`src/rtl/mips_dec_pkg.sv`:
```
// Shared MIPS ID-stage decode constants, control-word encodings and divider FSM states.
// Used by id_decode_pipe and mips_decode_lane; COP0 decode is gated by DECODE_CP0_EN.
package mips_dec_pkg;

  localparam logic [5:0] OP_SPECIAL = 6'h00, OP_REGIMM = 6'h01, OP_J    = 6'h02, OP_JAL  = 6'h03,
                         OP_BEQ     = 6'h04, OP_BNE    = 6'h05, OP_BLEZ = 6'h06, OP_BGTZ = 6'h07,
                         OP_ADDI    = 6'h08, OP_ADDIU  = 6'h09, OP_SLTI = 6'h0a, OP_SLTIU = 6'h0b,
                         OP_ANDI    = 6'h0c, OP_ORI    = 6'h0d, OP_XORI = 6'h0e, OP_LUI  = 6'h0f,
                         OP_COP0    = 6'h10, OP_LB     = 6'h20, OP_LH   = 6'h21, OP_LW   = 6'h23,
                         OP_LBU     = 6'h24, OP_LHU    = 6'h25, OP_SB   = 6'h28, OP_SH   = 6'h29,
                         OP_SW      = 6'h2b;

  localparam logic [5:0] FN_SLL  = 6'h00, FN_SRL   = 6'h02, FN_SRA   = 6'h03, FN_SLLV  = 6'h04,
                         FN_SRLV = 6'h06, FN_SRAV  = 6'h07, FN_JR    = 6'h08, FN_JALR  = 6'h09,
                         FN_SYSCALL = 6'h0c, FN_BREAK = 6'h0d, FN_MFHI = 6'h10, FN_MTHI = 6'h11,
                         FN_MFLO = 6'h12, FN_MTLO  = 6'h13, FN_MULT  = 6'h18, FN_MULTU = 6'h19,
                         FN_DIV  = 6'h1a, FN_DIVU  = 6'h1b, FN_ADD   = 6'h20, FN_ADDU  = 6'h21,
                         FN_SUB  = 6'h22, FN_SUBU  = 6'h23, FN_AND   = 6'h24, FN_OR    = 6'h25,
                         FN_XOR  = 6'h26, FN_NOR   = 6'h27, FN_SLT   = 6'h2a, FN_SLTU  = 6'h2b;

  localparam logic [4:0] RT_BLTZ = 5'h00, RT_BGEZ = 5'h01, RT_BLTZAL = 5'h10, RT_BGEZAL = 5'h11;
  localparam logic [4:0] RS_MFC0 = 5'h00, RS_MTC0 = 5'h04, RS_ERET   = 5'h10;

  typedef struct packed {
    logic regwrite, regdst, alusrc, branch, memen, memtoreg, jump, jal, jr, bal, memwrite;
  } ctrl_t;

  localparam ctrl_t CTRL_NONE   = 11'b00000000000;
  localparam ctrl_t CTRL_RTYPE  = 11'b11000000000;
  localparam ctrl_t CTRL_JR     = 11'b00000010100;
  localparam ctrl_t CTRL_JALR   = 11'b11000000100;
  localparam ctrl_t CTRL_LOAD   = 11'b10101100000;
  localparam ctrl_t CTRL_STORE  = 11'b00101000001;
  localparam ctrl_t CTRL_BRANCH = 11'b00010000000;
  localparam ctrl_t CTRL_BAL    = 11'b10010000010;
  localparam ctrl_t CTRL_ALUI   = 11'b10100000000;
  localparam ctrl_t CTRL_J      = 11'b00000010000;
  localparam ctrl_t CTRL_JAL    = 11'b10000001000;
  localparam ctrl_t CTRL_MFC0   = 11'b10000000000;

  typedef enum logic [1:0] {
    DS_IDLE  = 2'd0,
    DS_START = 2'd1,
    DS_BUSY  = 2'd2,
    DS_DONE  = 2'd3
  } dstate_t;

endpackage

```
`src/rtl/mips_decode_lane.sv`:
```
// Combinational single-lane MIPS decoder: control word, hilo/cp0 write enables, invalid flag.
// COP0 (MFC0/MTC0/ERET) decode only exists when DECODE_CP0_EN is defined.
module mips_decode_lane
  import mips_dec_pkg::*;
(
  input  logic [31:0] instr,
  input  logic        valid,
`ifdef DECODE_CP0_EN
  output logic        cp0we,
`endif
  output logic [10:0] ctrl,
  output logic [1:0]  hilo_we,
  output logic        invalid,
  output logic        is_div,
  output logic        div_sgn
);

  logic [5:0] op, fn;
  logic [4:0] rs, rt;
  ctrl_t      c;

  assign op = instr[31:26];
  assign rs = instr[25:21];
  assign rt = instr[20:16];
  assign fn = instr[5:0];

  logic unused_fields;
  assign unused_fields = ^{rs, instr[15:6]};

  always_comb begin
    c       = CTRL_NONE;
    hilo_we = 2'b00;
    invalid = 1'b0;
    is_div  = 1'b0;
    div_sgn = 1'b0;
`ifdef DECODE_CP0_EN
    cp0we   = 1'b0;
`endif
    case (op)
      OP_SPECIAL: begin
        case (fn)
          FN_SLL, FN_SRL, FN_SRA, FN_SLLV, FN_SRLV, FN_SRAV, FN_MFHI, FN_MFLO,
          FN_ADD, FN_ADDU, FN_SUB, FN_SUBU, FN_AND, FN_OR, FN_XOR, FN_NOR,
          FN_SLT, FN_SLTU:          c = CTRL_RTYPE;
          FN_MTHI:                  hilo_we = 2'b10;
          FN_MTLO:                  hilo_we = 2'b01;
          FN_MULT, FN_MULTU:        hilo_we = 2'b11;
          FN_DIV, FN_DIVU: begin
            hilo_we = 2'b11;
            is_div  = 1'b1;
            div_sgn = (fn == FN_DIV);
          end
          FN_JR:                    c = CTRL_JR;
          FN_JALR:                  c = CTRL_JALR;
          FN_SYSCALL, FN_BREAK:     ;
          default:                  invalid = 1'b1;
        endcase
      end
      OP_REGIMM: begin
        case (rt)
          RT_BLTZ, RT_BGEZ:         c = CTRL_BRANCH;
          RT_BLTZAL, RT_BGEZAL:     c = CTRL_BAL;
          default:                  invalid = 1'b1;
        endcase
      end
      OP_J:                         c = CTRL_J;
      OP_JAL:                       c = CTRL_JAL;
      OP_BEQ, OP_BNE, OP_BLEZ, OP_BGTZ: c = CTRL_BRANCH;
      OP_ADDI, OP_ADDIU, OP_SLTI, OP_SLTIU, OP_ANDI, OP_ORI, OP_XORI, OP_LUI: c = CTRL_ALUI;
      OP_LB, OP_LH, OP_LW, OP_LBU, OP_LHU: c = CTRL_LOAD;
      OP_SB, OP_SH, OP_SW:          c = CTRL_STORE;
`ifdef DECODE_CP0_EN
      OP_COP0: begin
        case (rs)
          RS_MFC0:                  c = CTRL_MFC0;
          RS_MTC0:                  cp0we = 1'b1;
          RS_ERET:                  ;
          default:                  invalid = 1'b1;
        endcase
      end
`endif
      default:                      invalid = 1'b1;
    endcase

    // An empty slot must not look like a reserved instruction or a divide.
    if (!valid) begin
      c       = CTRL_NONE;
      hilo_we = 2'b00;
      invalid = 1'b0;
      is_div  = 1'b0;
      div_sgn = 1'b0;
`ifdef DECODE_CP0_EN
      cp0we   = 1'b0;
`endif
    end
  end

  assign ctrl = c;

endmodule

```
`src/rtl/id_decode_pipe.sv`:
```
// Multi-lane registered ID/EX decoder with stall/flush and a shared-divider handshake FSM.
// Define DECODE_CP0_EN to decode MFC0/MTC0/ERET; otherwise COP0 is reserved and cp0weE is 0.
module id_decode_pipe
  import mips_dec_pkg::*;
#(
  parameter int LANES = 1
) (
  input  logic               clk,
  input  logic               rst,
  input  logic [LANES*32-1:0] instrD,
  input  logic [LANES-1:0]   validD,
  input  logic               stallD,
  input  logic               flushE,
  output logic [LANES*11-1:0] controlE,
  output logic [LANES*2-1:0] hilo_weE,
  output logic [LANES-1:0]   cp0weE,
  output logic [LANES-1:0]   invalidE,
  output logic [LANES-1:0]   validE,
  output logic               div_start,
  output logic               div_signed,
  input  logic               div_ready,
  input  logic               div_done,
  output logic               div_abort,
  output logic               div_stall
);

  logic [LANES-1:0][10:0] ctrl_d, ctrl_r, ctrl_q;
  logic [LANES-1:0][1:0]  hilo_d, hilo_r, hilo_q;
  logic [LANES-1:0]       inv_d, inv_r, inv_q, div_d, sgn_d, vld_q;
  logic                   div_any, div_sgn_r, div_pend_q, div_sgn_q, sgn_cap;
`ifdef DECODE_CP0_EN
  logic [LANES-1:0]       cp0_d, cp0_r, cp0_q;
`endif
  dstate_t                st, st_n;

  for (genvar i = 0; i < LANES; i++) begin : g_lane
    mips_decode_lane u_lane (
      .instr   (instrD[32*i +: 32]),
      .valid   (validD[i]),
`ifdef DECODE_CP0_EN
      .cp0we   (cp0_d[i]),
`endif
      .ctrl    (ctrl_d[i]),
      .hilo_we (hilo_d[i]),
      .invalid (inv_d[i]),
      .is_div  (div_d[i]),
      .div_sgn (sgn_d[i])
    );
  end

  // One divider per group: only the lowest-index divide survives, later ones trap.
  always_comb begin
    ctrl_r    = ctrl_d;
    hilo_r    = hilo_d;
    inv_r     = inv_d;
`ifdef DECODE_CP0_EN
    cp0_r     = cp0_d;
`endif
    div_any   = 1'b0;
    div_sgn_r = 1'b0;
    for (int i = 0; i < LANES; i++) begin
      if (div_d[i]) begin
        if (div_any) begin
          ctrl_r[i] = '0;
          hilo_r[i] = '0;
          inv_r[i]  = 1'b1;
`ifdef DECODE_CP0_EN
          cp0_r[i]  = 1'b0;
`endif
        end else begin
          div_any   = 1'b1;
          div_sgn_r = sgn_d[i];
        end
      end
    end
  end

  always_ff @(posedge clk) begin
    if (rst || flushE) begin
      ctrl_q     <= '0;
      hilo_q     <= '0;
      inv_q      <= '0;
      vld_q      <= '0;
      div_pend_q <= 1'b0;
      div_sgn_q  <= 1'b0;
`ifdef DECODE_CP0_EN
      cp0_q      <= '0;
`endif
    end else if (!(stallD || div_stall)) begin
      ctrl_q     <= ctrl_r;
      hilo_q     <= hilo_r;
      inv_q      <= inv_r;
      vld_q      <= validD;
      div_pend_q <= div_any;
      div_sgn_q  <= div_sgn_r;
`ifdef DECODE_CP0_EN
      cp0_q      <= cp0_r;
`endif
    end
  end

  assign controlE = ctrl_q;
  assign hilo_weE = hilo_q;
  assign invalidE = inv_q;
  assign validE   = vld_q;
`ifdef DECODE_CP0_EN
  assign cp0weE   = cp0_q;
`else
  assign cp0weE   = '0;
`endif

  // DONE only releases together with an E load, so the serviced divide leaves E
  // on that same edge and is never seen again in IDLE.
  always_comb begin
    st_n = st;
    case (st)
      DS_IDLE:  if (div_pend_q && !flushE) st_n = DS_START;
      DS_START: if (flushE) st_n = DS_IDLE; else if (div_ready) st_n = DS_BUSY;
      DS_BUSY:  if (flushE) st_n = DS_IDLE; else if (div_done)  st_n = DS_DONE;
      DS_DONE:  if (!stallD) st_n = DS_IDLE;
      default:  st_n = DS_IDLE;
    endcase
  end

  always_ff @(posedge clk) begin
    if (rst) begin
      st      <= DS_IDLE;
      sgn_cap <= 1'b0;
    end else begin
      st <= st_n;
      if (st == DS_IDLE && st_n == DS_START) sgn_cap <= div_sgn_q;
    end
  end

  assign div_start  = (st == DS_START);
  assign div_signed = sgn_cap;
  assign div_stall  = (st == DS_START) || (st == DS_BUSY) || (st == DS_IDLE && div_pend_q);
  assign div_abort  = !rst && flushE && ((st == DS_START) || (st == DS_BUSY));

endmodule

```
`config.mk`:
```
export PLATFORM = ihp-sg13g2
export DESIGN_NAME = id_decode_pipe
export DESIGN_NICKNAME = d
export VERILOG_FILES = /design/src/rtl/mips_dec_pkg.sv /design/src/rtl/mips_decode_lane.sv /design/src/rtl/id_decode_pipe.sv
export SDC_FILE = /design/constraint.sdc
export NUM_CORES = 1
export LEC_CHECK = 0
export BUFFER_PORTS_ARGS = -buffer_cell sg13g2_buf_2
export CAP_MARGIN = 20
export CORE_ASPECT_RATIO = 1.1
export CORE_MARGIN = 30
export CORE_UTILIZATION = 54
export CTS_CLUSTER_SIZE = 4
export DETAILED_ROUTE_END_ITERATION = 6
export PLACE_DENSITY = 0.93
export SETUP_SLACK_MARGIN = 0.3
export SYNTH_ARGS = -nofsm -noshare
export SYNTH_HDL_FRONTEND = slang
export SYNTH_SLANG_ARGS = --single-unit
```
`constraint.sdc`:
```
create_clock -name clk -period 3.62 [get_ports clk]
set_clock_uncertainty 0.05 [all_clocks]
set_input_delay 0.181 -clock clk [delete_from_list [all_inputs] [get_ports clk]]
set_output_delay 0.181 -clock clk [all_outputs]
set_load 0.02 [all_outputs]
```
Yosys cells after proc, flatten, opt, wreduce, memory -nomap -nowiden
Cells that the tools add are included.
{ "word_totals": {"register_bits": 20, "input_bits": 39, "output_inout_bits": 20, "wordCells": 118} }
{ "op_classes": {"n_eq_ne": 57, "muxes": 26, "reduce_logical": 27} }
{ "op_table": {"columns": ["operator", "count"], "rows": [
  ["$eq 6x6->1 const B", 18],
  ["$pmux 11 s8", 1],
  ["$eq 6x4->1 const B", 12],
  ["$eq 6x5->1 const B", 8],
  ["$eq 6x3->1 const B", 7],
  ["$pmux 11 s3", 1],
  ["$reduce_or 28->1", 1],
  ["$eq 6x2->1 const B", 4],
  ["$pmux 11 s2", 1],
  ["$reduce_or 22->1", 1],
  ["$reduce_or 18->1", 1],
  ["$mux 2", 8],
  ["$logic_not 6->1", 2],
  ["$reduce_or 4->1", 3],
  ["$mux 1", 11],
  ["$mux 11", 1],
  ["$eq 5x5->1 const B", 2],
  ["$pmux 2 s4", 1],
  ["$reduce_or 8->1", 1],
  ["$eq 6x1->1 const B", 1],
  ["$pmux 2 s3", 1],
  ["$reduce_or 2->1", 3],
  ["$eq 5x1->1 const B", 1],
  ["$logic_and 1x1->1", 5],
  ["other kinds (9)", 15]
]} }

Logic depth before layout (Yosys ltp)
Gate-level depths: netlist of the first run.
{ "depth": {"word_depth": 6, "depth_mapped": 7, "ltp_nobuf": 5} }

Cells and area by module
Synthesis of the first run repeated with hierarchy kept, for this count alone.
{ "hier_totals": {"cells_unflattened": 202, "hier_area_um2": 2857.6} }
{ "by_module_without_submodules": {"columns": ["module", "instances", "cells_per_inst", "area_each_um2", "seq_area_each_um2"], "rows": [
  ["id_decode_pipe", 1, 128, 2135.5, 979.8],
  ["mips_decode_lane", 1, 74, 722.1, 0.0]
]} }

Least setup slack after synthesis of the first run
OpenSTA, ideal clock, no wires.
{ "synth_path": {"path_type": "flip-flop to flip-flop", "startpoint": "register st[0]", "endpoint": "register div_sgn_q", "arrival_time_ns": 0.978, "slack_ns": 2.468, "path_stages_with_launch": 7, "path_buffers": 1, "cell_sequence": "dfrbpq_1 buf_16 or4_1 a21o_2 nor3_2 nand4_1 a21oi_1"} }
{ "synth_via": {"elab_chain_len": 4, "elab_cells_between_ends": 7, "cone_classes": "eq/ne: 2; reduce/logical: 5"} }
{ "synth_lines": {"columns": ["item", "line", "text"], "rows": [
  ["start, declared", "id_decode_pipe.sv:34", "dstate_t st, st_n;"],
  ["start signal, assigned", "id_decode_pipe.sv:130", "st <= st_n;"],
  ["$eq 2x1->1 (tied with other cells)", "id_decode_pipe.sv:137", "assign div_stall = (st == DS_START) || (st == DS_BUSY) || (st == DS_IDLE && div_pend_q);"],
  ["$logic_or 1x1->1 or $logic_and 1x1->1 (tied branches)", "id_decode_pipe.sv:137", null],
  ["$logic_or 1x1->1 *", "id_decode_pipe.sv:137", null],
  ["$logic_or 1x1->1 *", "id_decode_pipe.sv:89", "end else if (!(stallD || div_stall)) begin"],
  ["end signal, assigned", "id_decode_pipe.sv:95", "div_sgn_q <= div_sgn_r;"],
  ["end, declared", "id_decode_pipe.sv:30", "logic div_any, div_sgn_r, div_pend_q, div_sgn_q, sgn_cap;"]
]} }
Mark *: on every way between the ends. The rest lies on a longest branch, timed or not.
A chain may end at the register's enable or synchronous reset.

Worst setup path after layout of the first run
{ "layout_path": {"startpoint": "register st[1]", "endpoint": "register ctrl_q, in the netlist controlE[10]"} }
{ "layout_via": {"elab_chain_len": 4, "elab_cells_between_ends": 7, "cone_classes": "eq/ne: 2; reduce/logical: 5"} }
{ "layout_lines": {"columns": ["item", "line", "text"], "rows": [
  ["$eq 2x1->1 (tied with other cells)", "id_decode_pipe.sv:137", null],
  ["$logic_or 1x1->1 or $logic_and 1x1->1 (tied branches)", "id_decode_pipe.sv:137", null],
  ["$logic_or 1x1->1 *", "id_decode_pipe.sv:137", null],
  ["$logic_or 1x1->1 *", "id_decode_pipe.sv:89", null],
  ["end signal, assigned", "id_decode_pipe.sv:90", "ctrl_q <= ctrl_r;"],
  ["end, declared", "id_decode_pipe.sv:27", "logic [LANES-1:0][10:0] ctrl_d, ctrl_r, ctrl_q;"]
]} }
Marks and branches as above.

==> results of run 1 <==
routing by layer:
| layer | vias to the layer above | global-route usage [%] | share of wire [%] |
|---|---|---|---|
| Metal4 | 0 | 0 | 1.9 |
| Metal5 | - | 0 | 0 |
| Metal1 | 698 | - | - |
| Metal3 | 20 | 6.677 | 42 |
| Metal2 | 544 | 11.60 | 56 |
power groups by stage:
stage | Combinational (mW) | Clock [mW] | Sequential, mW
global placement | 0.0404 | 0 | 0.304
floorplan | 0.0233 | 0 | 0.304
finish | 0.0420 | 0.0723 | 0.298
CTS | 0.0412 | 0.0735 | 0.298
detailed placement | 0.0410 | 0 | 0.304
global route | 0.0467 | 0.0794 | 0.298
final cells by class:
type                    instances  area [um2]  share of cell area [%]
repair buffers                 48       422.8                   14.73
clock buffers                   5       45.36                   1.580
multi-input cells             125        1221                   42.54
inverters                       9       48.99                   1.707
flip-flops and latches         20       979.8                   34.13
tie cells                      21       152.4                   5.310
flip-flops by register name, indices dropped and copies added (netlist names):
name and count:
controlE 11, div_pend_q 1, div_sgn_q 1, div_signed 1, hilo_weE 2, invalidE 1
st 2, validE 1
cell families (layout without fill, tap and decap cells):
kind of cell | count (synthesis) | count (layout) | synth area share [%]
buf+inv | 17 | 62 | 7.079
mux | 3 | 3 | 2.360
other cells | 2 | 21 | 0.6089
xor+xnor | 1 | 1 | 0.6089
simple gates | 87 | 87 | 33.34
compound gates | 34 | 34 | 14.90
flops | 20 | 20 | 41.10
cell usage after synthesis (4+ instances only):
cell	count
and2_1	5
nor2_1	18
nand3_1	9
a21oi_1	14
nor4_1	4
dfrbpq_1	20
a22oi_1	9
inv_1	9
nand2b_1	7
nor3_1	6
nand4_1	5
a21o_1	4
nand2_1	16
nor2b_1	6
o21ai_1	4
nand3b_1	4
final timing paths:
kind | from | to | slack, ns
max | st[1] | controlE[10] | 2.17
min | rst | div_signed | 0.09
max reg2reg | st[1] | controlE[10] | 2.17
min reg2reg | controlE[5] | controlE[5] | 0.25
through the flow:
stage	cell area (um2)	hold slack, ns	util [%]
finish	2870	0.09176	67.09
global route	2870	0.07562	67.09
CTS	2870	0.08346	67.09
detailed placement	2825	0.2362	66.03
global placement	2825	0.2319	66.03
floorplan	2522	0.1838	-
==> results_dict.tcl, run 1 <==
set metrics [dict create \
    die_x_um 123.4 \
    die_y_um 129.7 \
    cts_hold_buf 0 \
    p_leak_nw 97.65 \
    taps 0 \
    gp_congestion 0.5328 \
    detailed_place_hpwl_mm 4.387 \
    maxCapViolCount 0 \
    path_buf_inv 2 \
    min_period_over_period_pct 40.17 \
    switchingPower_uw 70.74 \
    synth_top_area_cell "dfrbpq_1" \
    synth_flop_cell "dfrbpq_1" \
    wl_per_cell_um 22.71 \
    stdcell_count 228 \
    numCtsBuffers 5 \
    cp_cell_sequence "or4_1 > and2_1 > buf_1 > buf_1 > nor3_1 > o21ai_1 > nand3_1" \
    dieArea_um2 16000 \
    drt_iter0_markers 121 \
    ys_seq_area_share_pct 41.10 \
    clk_path_buf_depth 2 \
    timing_hold_violations_final 0 \
    clkSlewWorstSetupHoldPaths_ns 0.06 \
    critical_path_class "reg2reg" \
    totalPowerFinal_uw 412.7 \
    drt-total-wl_mm 5.179 \
    drc 0 \
    numPortBuffers 41 \
    dp_cells 223 \
    max_freq_mhz 687.6 \
    htree_levels 2 \
    dr.pass1.iters 4 \
    critPathMaxFanout 8 \
    syn_to_final_growth_pct 20.40 \
    slowest_delay_ns 0.24 \
    layout.nets 269 \
    ys_warn_count 1 \
    viasPerCell 5.535 \
    layout_common_cells "buf_2 (46), dfrbpq_1 (20), tiehi (20)" \
    pwr-share-seq_pct 72.3 \
    worst_slew_pin_slew_ns 0.2430 \
    fillCellCount 241 \
    r2r.worst_path.cells 7 \
    relSlewSlack_pct 90.31 \
    root_buffer "buf_2" \
    final_common_cell "buf_2" \
    first_global_vias 1264 \
    grt_max_degree 9 \
    metal2_length_mm 2.905 \
    switching_share_pct 17.14 \
    netlist_instances 164 \
    post-cts-setup-buffers 0 \
    required_ns 3.64 \
    start_kind "register" \
    core_um2 4278 \
    io_pins 59 \
    setup_viol 0 \
    drv_slew 0 \
    drv_fanout 0 \
    rows 18 \
    path_delay_family "simple AND/OR/NAND/NOR gates" \
    path_depth 7 \
    synth_area_um2 2384 \
    fin_setup_tns_ns 0 \
    grt_pass1_wl_mm 8.020 \
    hold_depth 2 \
    ir_worst_vdd_mv 0.9748 \
    ys_types 33 \
    track_usage_pct 4.432 \
    endpoint_kind "register" \
    syn_avg_cell_area_um2 14.54 \
    power_frac_comb_pct 10.2 \
    setup_ws_ns 2.166 \
    metal4_length_um 96 \
    antenna_left 0 \
    cts.sinks 20 \
    p_clk_share_pct 17.5 \
    status "completed" \
    p_int_uw 341.9 \
    wl_metal3_mm 2.177 \
    powerDensity_nw_per_um2 143.8 \
    rsz0062_at_grt "no" \
    grt_overflow_total 0 \
    clock_latency_ns 0.19 \
    fin_crit_ns 1.454 \
    layout-drive-gt1-share_pct 22.37 \
    ys_top_cells_by_area "dfrbpq_1 (41%), nor2_1 (5.5%), a21oi_1 (5.3%), nand2_1 (4.9%), a22oi_1 (4.1%)" \
    num_vias 1262 \
    cts_tree "built" \
    cp.arrival_ns 1.47 \
    synth_top_area_share_pct 41.10 \
    antenna_found_initial 0 \
    ys_ff_latch 20 \
    start_util_pct 55.73 \
    hp-class "in2reg" \
    post-place-ws_ns 2.198 \
    critPathSlowestCell "dfrbpq_1" \
    cts-resized-gates 0 \
    antenna_cells 0 \
    path_common_cell "buf_1" \
]
No activity file was read; power rests on OpenSTA's default activity.
==> run 2, diff against run 1 <==
--- a/config.mk
+++ b/config.mk
@@ -9,10 +9,10 @@
 export CAP_MARGIN = 20
 export CORE_ASPECT_RATIO = 1.1
 export CORE_MARGIN = 30
-export CORE_UTILIZATION = 54
+export CORE_UTILIZATION = 45
 export CTS_CLUSTER_SIZE = 4
 export DETAILED_ROUTE_END_ITERATION = 6
-export PLACE_DENSITY = 0.93
+export PLACE_DENSITY = 0.83
 export SETUP_SLACK_MARGIN = 0.3
 export SYNTH_ARGS = -nofsm -noshare
 export SYNTH_HDL_FRONTEND = slang
==> constraint.sdc (replaced) <==
create_clock -name clk -period 1.2 [get_ports clk]
set_clock_uncertainty 0.05 [all_clocks]
set_input_delay 0.06 -clock clk [delete_from_list [all_inputs] [get_ports clk]]
set_output_delay 0.06 -clock clk [all_outputs]
set_load 0.02 [all_outputs]
==> results_dict.tcl, run 2 (synthesis gave the netlist of run 1 again) <==
set metrics [dict create \
    die_x_um 129.4 \
    clock_latency_ns 0.19 \
    fin_setup_tns_ns 0 \
    stdcell_count 246 \
    dieArea_um2 17640 \
    critPathMaxFanout 5 \
    wl_per_cell_um 22.42 \
    reg2reg_from "st[1]" \
    wl_metal3_mm 1.994 \
    hold_start "instrD[1]" \
    dp_cells 226 \
    grt_pass1_wl_mm 8.114 \
    metal2_length_mm 3.395 \
    clkSlewWorstSetupHoldPaths_ns 0.04 \
    rsz0062_at_grt "yes" \
    min_period_over_period_pct 94.31 \
    largest_reg_flops 11 \
    cp_cell_sequence "or4_1 > and2_2 > buf_8 > and2_1 > o21ai_1 > nand3_1" \
    endpoint_kind "register" \
    relSlewSlack_pct 91.05 \
    dr.pass1.iters 4 \
    drc 0 \
    metal4_length_um 126 \
    hold_depth 3 \
    die_y_um 136.3 \
    regToRegSetupSlack_ns 0.07 \
    detailed_place_hpwl_mm 4.378 \
    top_layer_used "Metal4" \
    io_pins 59 \
    start_kind "register" \
    rows 20 \
    layout-drive-gt1-share_pct 34.15 \
    worst_slew_pin_slew_ns 0.2243 \
    first_global_vias 1296 \
    track_usage_pct 4.274 \
    antenna_found_initial 0 \
    clk_path_buf_depth 2 \
    taps 0 \
    fin_crit_ns 1.132 \
    hp-class "in2reg" \
    path_buf_inv 1 \
    power_frac_comb_pct 11.7 \
    powerDensity_nw_per_um2 419.8 \
    drv_slew 0 \
    antenna_left 0 \
    drt_iter0_markers 94 \
    max_freq_mhz 883.6 \
    critPathSlowestCell "or4_1" \
    gp_congestion 0.5173 \
    placed_cell_area_um2 2905 \
    cts.sinks 20 \
    required_ns 1.20 \
    final_common_cell "buf_2" \
    path_depth 6 \
    root_buffer "buf_4" \
    critical_path_class "reg2reg" \
    viasPerCell 5.423 \
    switchingPower_uw 237.3 \
    status "completed" \
    layout_common_cells "buf_2 (43), tiehi (20), dfrbpq_1 (18)" \
    layout.nets 284 \
    r2r.worst_path.cells 6 \
    slowest_delay_ns 0.24 \
    numPortBuffers 41 \
    drt-total-wl_mm 5.516 \
    grt_overflow_total 0 \
    pwr-share-seq_pct 64.7 \
    p_clk_share_pct 23.5 \
    ir_worst_vdd_mv 4.173 \
    cts_tree "built" \
    switching_share_pct 16.97 \
    drv_fanout 0 \
    maxCapViolCount 0 \
    finalCoreUtilization_pct 63.75 \
    setup_viol 0 \
    antenna_cells 0 \
    final_cell_area_um2 3331 \
    whs_endpoint "div_pend_q" \
    path_delay_family "simple AND/OR/NAND/NOR gates" \
    start_util_pct 45.63 \
    htree_levels 2 \
    grt_max_degree 9 \
    p_leak_nw 136.5 \
    num_vias 1334 \
    timing_hold_violations_final 0 \
    syn_to_final_growth_pct 39.73 \
    core_um2 5225 \
    numCtsBuffers 5 \
    cp.arrival_ns 1.14 \
    p_int_mw 1.161 \
    r2r_end "controlE[10]" \
]
-- run 2: changes by cell type in the layout (fill, tap and decap cells not counted), moves of 3 or more --
cell | previous run | this run
a21oi_1 | 14 | 7
a21oi_2 | 0 | 7
buf_1 | 7 | 14
buf_2 | 46 | 43
buf_4 | 0 | 5
buf_8 | 0 | 6
nand2_1 | 16 | 11
nand2_2 | 0 | 5
nor2_1 | 18 | 15
nor2_2 | 0 | 3
nor3_1 | 6 | 3
nor3_2 | 1 | 4
-- run 2: layout make-up --
class                           count  area, um2
Fill cell                         293       1894
Multi-Input combinational cell    125       1334
Sequential cell                    20      983.4
Timing Repair Buffer               63      718.5
Tie cell                           21      152.4
Clock buffer                        8      94.35
Inverter                            9      48.99
-- run 2: how the worst max path moves through the flow --
stage | from | endpoint | slack (ns)
after global routing | st[1] | controlE[10] | 0.009
after floorplan | st[0] | div_sgn_q | 0.12
after detailed placement | st[1] | hilo_weE[0] | 0.04
final | st[1] | controlE[10] | 0.07
after CTS | div_pend_q | hilo_weE[0] | 0.1
after global placement | st[1] | hilo_weE[0] | 0.07
-- run 2: worst min-delay path, delay by kind of cell --
kind	cells	cell delay [ns]
buffers and inverters	1	0.09
and+or+nand+nor	1	0.06
AOI/OAI and AO/OA	1	0.05
-- run 2: power by group through the flow --
stage	clock (mW)	combinational (mW)	sequential (mW)
after detailed placement	0	0.129	0.916
after CTS	0.339	0.153	0.905
after global routing	0.369	0.179	0.904
after floorplan	0	0.0806	0.918
final	0.329	0.164	0.905
after global placement	0	0.129	0.916
-- run 2: what timing repair did --
action,CTS,global route
endpoints found under the hold margin,3,0
hold buffers,1,0
pin swaps,11,9
setup buffers,7,4
resized for setup,15,16
setup endpoints to repair,21,22
-- run 2: per-stage QoR --
stage / power, mW / setup WS [ns] / hold WS, ns
finish: 1.398 / 0.06831 / 0.05714
global route: 1.452 / 0.009345 / 0.05706
CTS: 1.397 / 0.09963 / 0.05065
detailed placement: 1.045 / 0.04027 / 0.1793
global placement: 1.045 / 0.07229 / 0.1742
floorplan: 0.9985 / 0.1186 / 0.06278
-- run 2: per-layer routing --
layer	global-route usage [%]	up-vias
Metal5	0	-
Metal3	5.750	29
Metal4	0	0
Metal1	-	736
Metal2	12.10	569
==> run 3, diff against run 2 <==
--- a/config.mk
+++ b/config.mk
@@ -5,6 +5,7 @@
 export SDC_FILE = /design/constraint.sdc
 export NUM_CORES = 1
 export LEC_CHECK = 0
+export ABC_CLOCK_PERIOD_IN_PS = 1200
 export BUFFER_PORTS_ARGS = -buffer_cell sg13g2_buf_2
 export CAP_MARGIN = 20
 export CORE_ASPECT_RATIO = 1.1
@@ -13,6 +14,7 @@
 export CTS_CLUSTER_SIZE = 4
 export DETAILED_ROUTE_END_ITERATION = 6
 export PLACE_DENSITY = 0.83
+export REMOVE_ABC_BUFFERS = 1
 export SETUP_SLACK_MARGIN = 0.3
 export SYNTH_ARGS = -nofsm -noshare
 export SYNTH_HDL_FRONTEND = slang
==> results_dict.tcl, run 3 (synthesis gave the netlist of run 1 again) <==
set metrics [dict create \
    status "completed" \
    final_common_cell "buf_2" \
    critical_path_class "reg2reg" \
    fin_crit_ns 1.122 \
    first_global_vias 1334 \
    die_x_um 129.4 \
    clock_latency_ns 0.19 \
    drt_iter0_markers 92 \
    endpoint_kind "register" \
    dr.pass1.iters 4 \
    grt_use_metal4_pct 0.1078 \
    root_buffer "buf_4" \
    detailed_place_hpwl_mm 4.491 \
    syn_to_final_growth_pct 34.09 \
    switchingPower_uw 239.1 \
    critPathMaxFanout 3 \
    p_int_mw 1.129 \
    rows 20 \
    final_cell_area_um2 3197 \
    clkSlewWorstSetupHoldPaths_ns 0.04 \
    gp_congestion 0.5095 \
    post-place-ws_ns 0.03623 \
    start_kind "register" \
    antenna_found_initial 0 \
    wl_per_cell_um 23.42 \
    largest_reg_flops 11 \
    antenna_cells 0 \
    track_usage_pct 4.474 \
    cp_cell_sequence "or4_1 > a21o_2 > buf_1 > buf_8 > a21o_1 > a21oi_1" \
    hp-class "in2reg" \
    fin_setup_tns_ns 0 \
    rsz0062_at_grt "yes" \
    relSlewSlack_pct 90.92 \
    path_delay_family "compound AO/OA/AOI/OAI gates" \
    drt-total-wl_mm 5.620 \
    num_vias 1321 \
    grt_overflow_total 0 \
    grt_util_metal3_pct 7.100 \
    layout_common_cells "buf_2 (44), tiehi (20), dfrbpq_1 (19)" \
    hold_depth 3 \
    min_period_over_period_pct 93.53 \
    layout.nets 281 \
    dieArea_um2 17640 \
    taps 0 \
    drv_slew 0 \
    cts.sinks 20 \
    p_clk_share_pct 22.3 \
    io_pins 59 \
    cp.arrival_ns 1.13 \
    maxCapViolCount 0 \
    htree_levels 2 \
    placed_cell_area_um2 2870 \
    stdcell_count 240 \
    metal2_usage_pct 11.16 \
    viasPerCell 5.504 \
    drc 0 \
    clk_path_buf_depth 2 \
    cts_tree "built" \
    grt_pass1_wl_mm 8.438 \
    slowest_delay_ns 0.24 \
    numPortBuffers 41 \
    finalCoreUtilization_pct 61.18 \
    ir_worst_vdd_mv 3.607 \
    timing_hold_violations_final 0 \
    numCtsBuffers 5 \
    die_y_um 136.3 \
    path_buf_inv 2 \
    r2r.worst_path.cells 6 \
    grt_max_degree 9 \
    powerDensity_nw_per_um2 427.9 \
    power_frac_comb_pct 11.6 \
    setup_viol 0 \
    start_util_pct 45.63 \
    totalPowerFinal_mw 1.368 \
    dp_cells 229 \
    switching_share_pct 17.48 \
    drv_fanout 0 \
    path_depth 6 \
    grt_most_used_layer "Metal2" \
    antenna_left 0 \
    layout-drive-gt1-share_pct 30.42 \
    worst_slew_pin_slew_ns 0.2276 \
    pwr-share-seq_pct 66.2 \
    max_freq_mhz 891.0 \
    whs_ns 0.03293 \
    required_ns 1.21 \
    setup_ws_ns 0.07765 \
    p_leak_nw 141.8 \
    critPathSlowestCell "or4_1" \
    core_um2 5225 \
]
==> run 3: cell type report <==
| cell class | instances | area (um2) |
|---|---|---|
| inverters | 9 | 48.99 |
| fillers | 297 | 2029 |
| repair buffers | 60 | 660.4 |
| flip-flops and latches | 20 | 981.6 |
| clock buffers | 5 | 72.58 |
| tie cells | 21 | 152.4 |
| multi-input cells | 125 | 1281 |
==> run 3: path summary, 6_finish.rpt <==
kind | from | slack [ns] | to
min reg2reg | controlE[9] | 0.25 | controlE[9]
max | div_pend_q | 0.08 | controlE[8]
min | instrD[3] | 0.03 | div_sgn_q
max reg2reg | div_pend_q | 0.08 | controlE[8]
==> run 3: worst reg2reg max path, stage by stage, from the launching register on <==
cell and delay (ns):
dfrbpq_1 0.18, or4_1 0.24, a21o_2 0.18, buf_1 0.09, buf_8 0.08, a21o_1 0.10, a21oi_1 0.08
==> run 3: power groups by stage <==
stage	combinational, mW	clock [mW]	sequential [mW]
2_1_floorplan	0.0612	0	0.918
3_3_place_gp	0.124	0	0.916
3_5_place_dp	0.126	0	0.916
4_1_cts	0.147	0.315	0.904
5_1_grt	0.173	0.341	0.904
6_report	0.158	0.305	0.905
==> run 3: what timing repair did <==
item                                    CTS  global route
hold endpoints to repair                  3             0
pin swaps                                18             3
endpoints found under the setup margin   22            20
gates cloned                              0             0
gates resized for setup                  20            10
hold buffers                              1             0
setup buffers                             2             3
==> run 3: routing by layer <==
layer | wire (um) | vias up
Metal5 | 0 | -
Metal2 | 3099 | 580
Metal1 | - | 724
Metal3 | 2414 | 17
Metal4 | 107 | 0
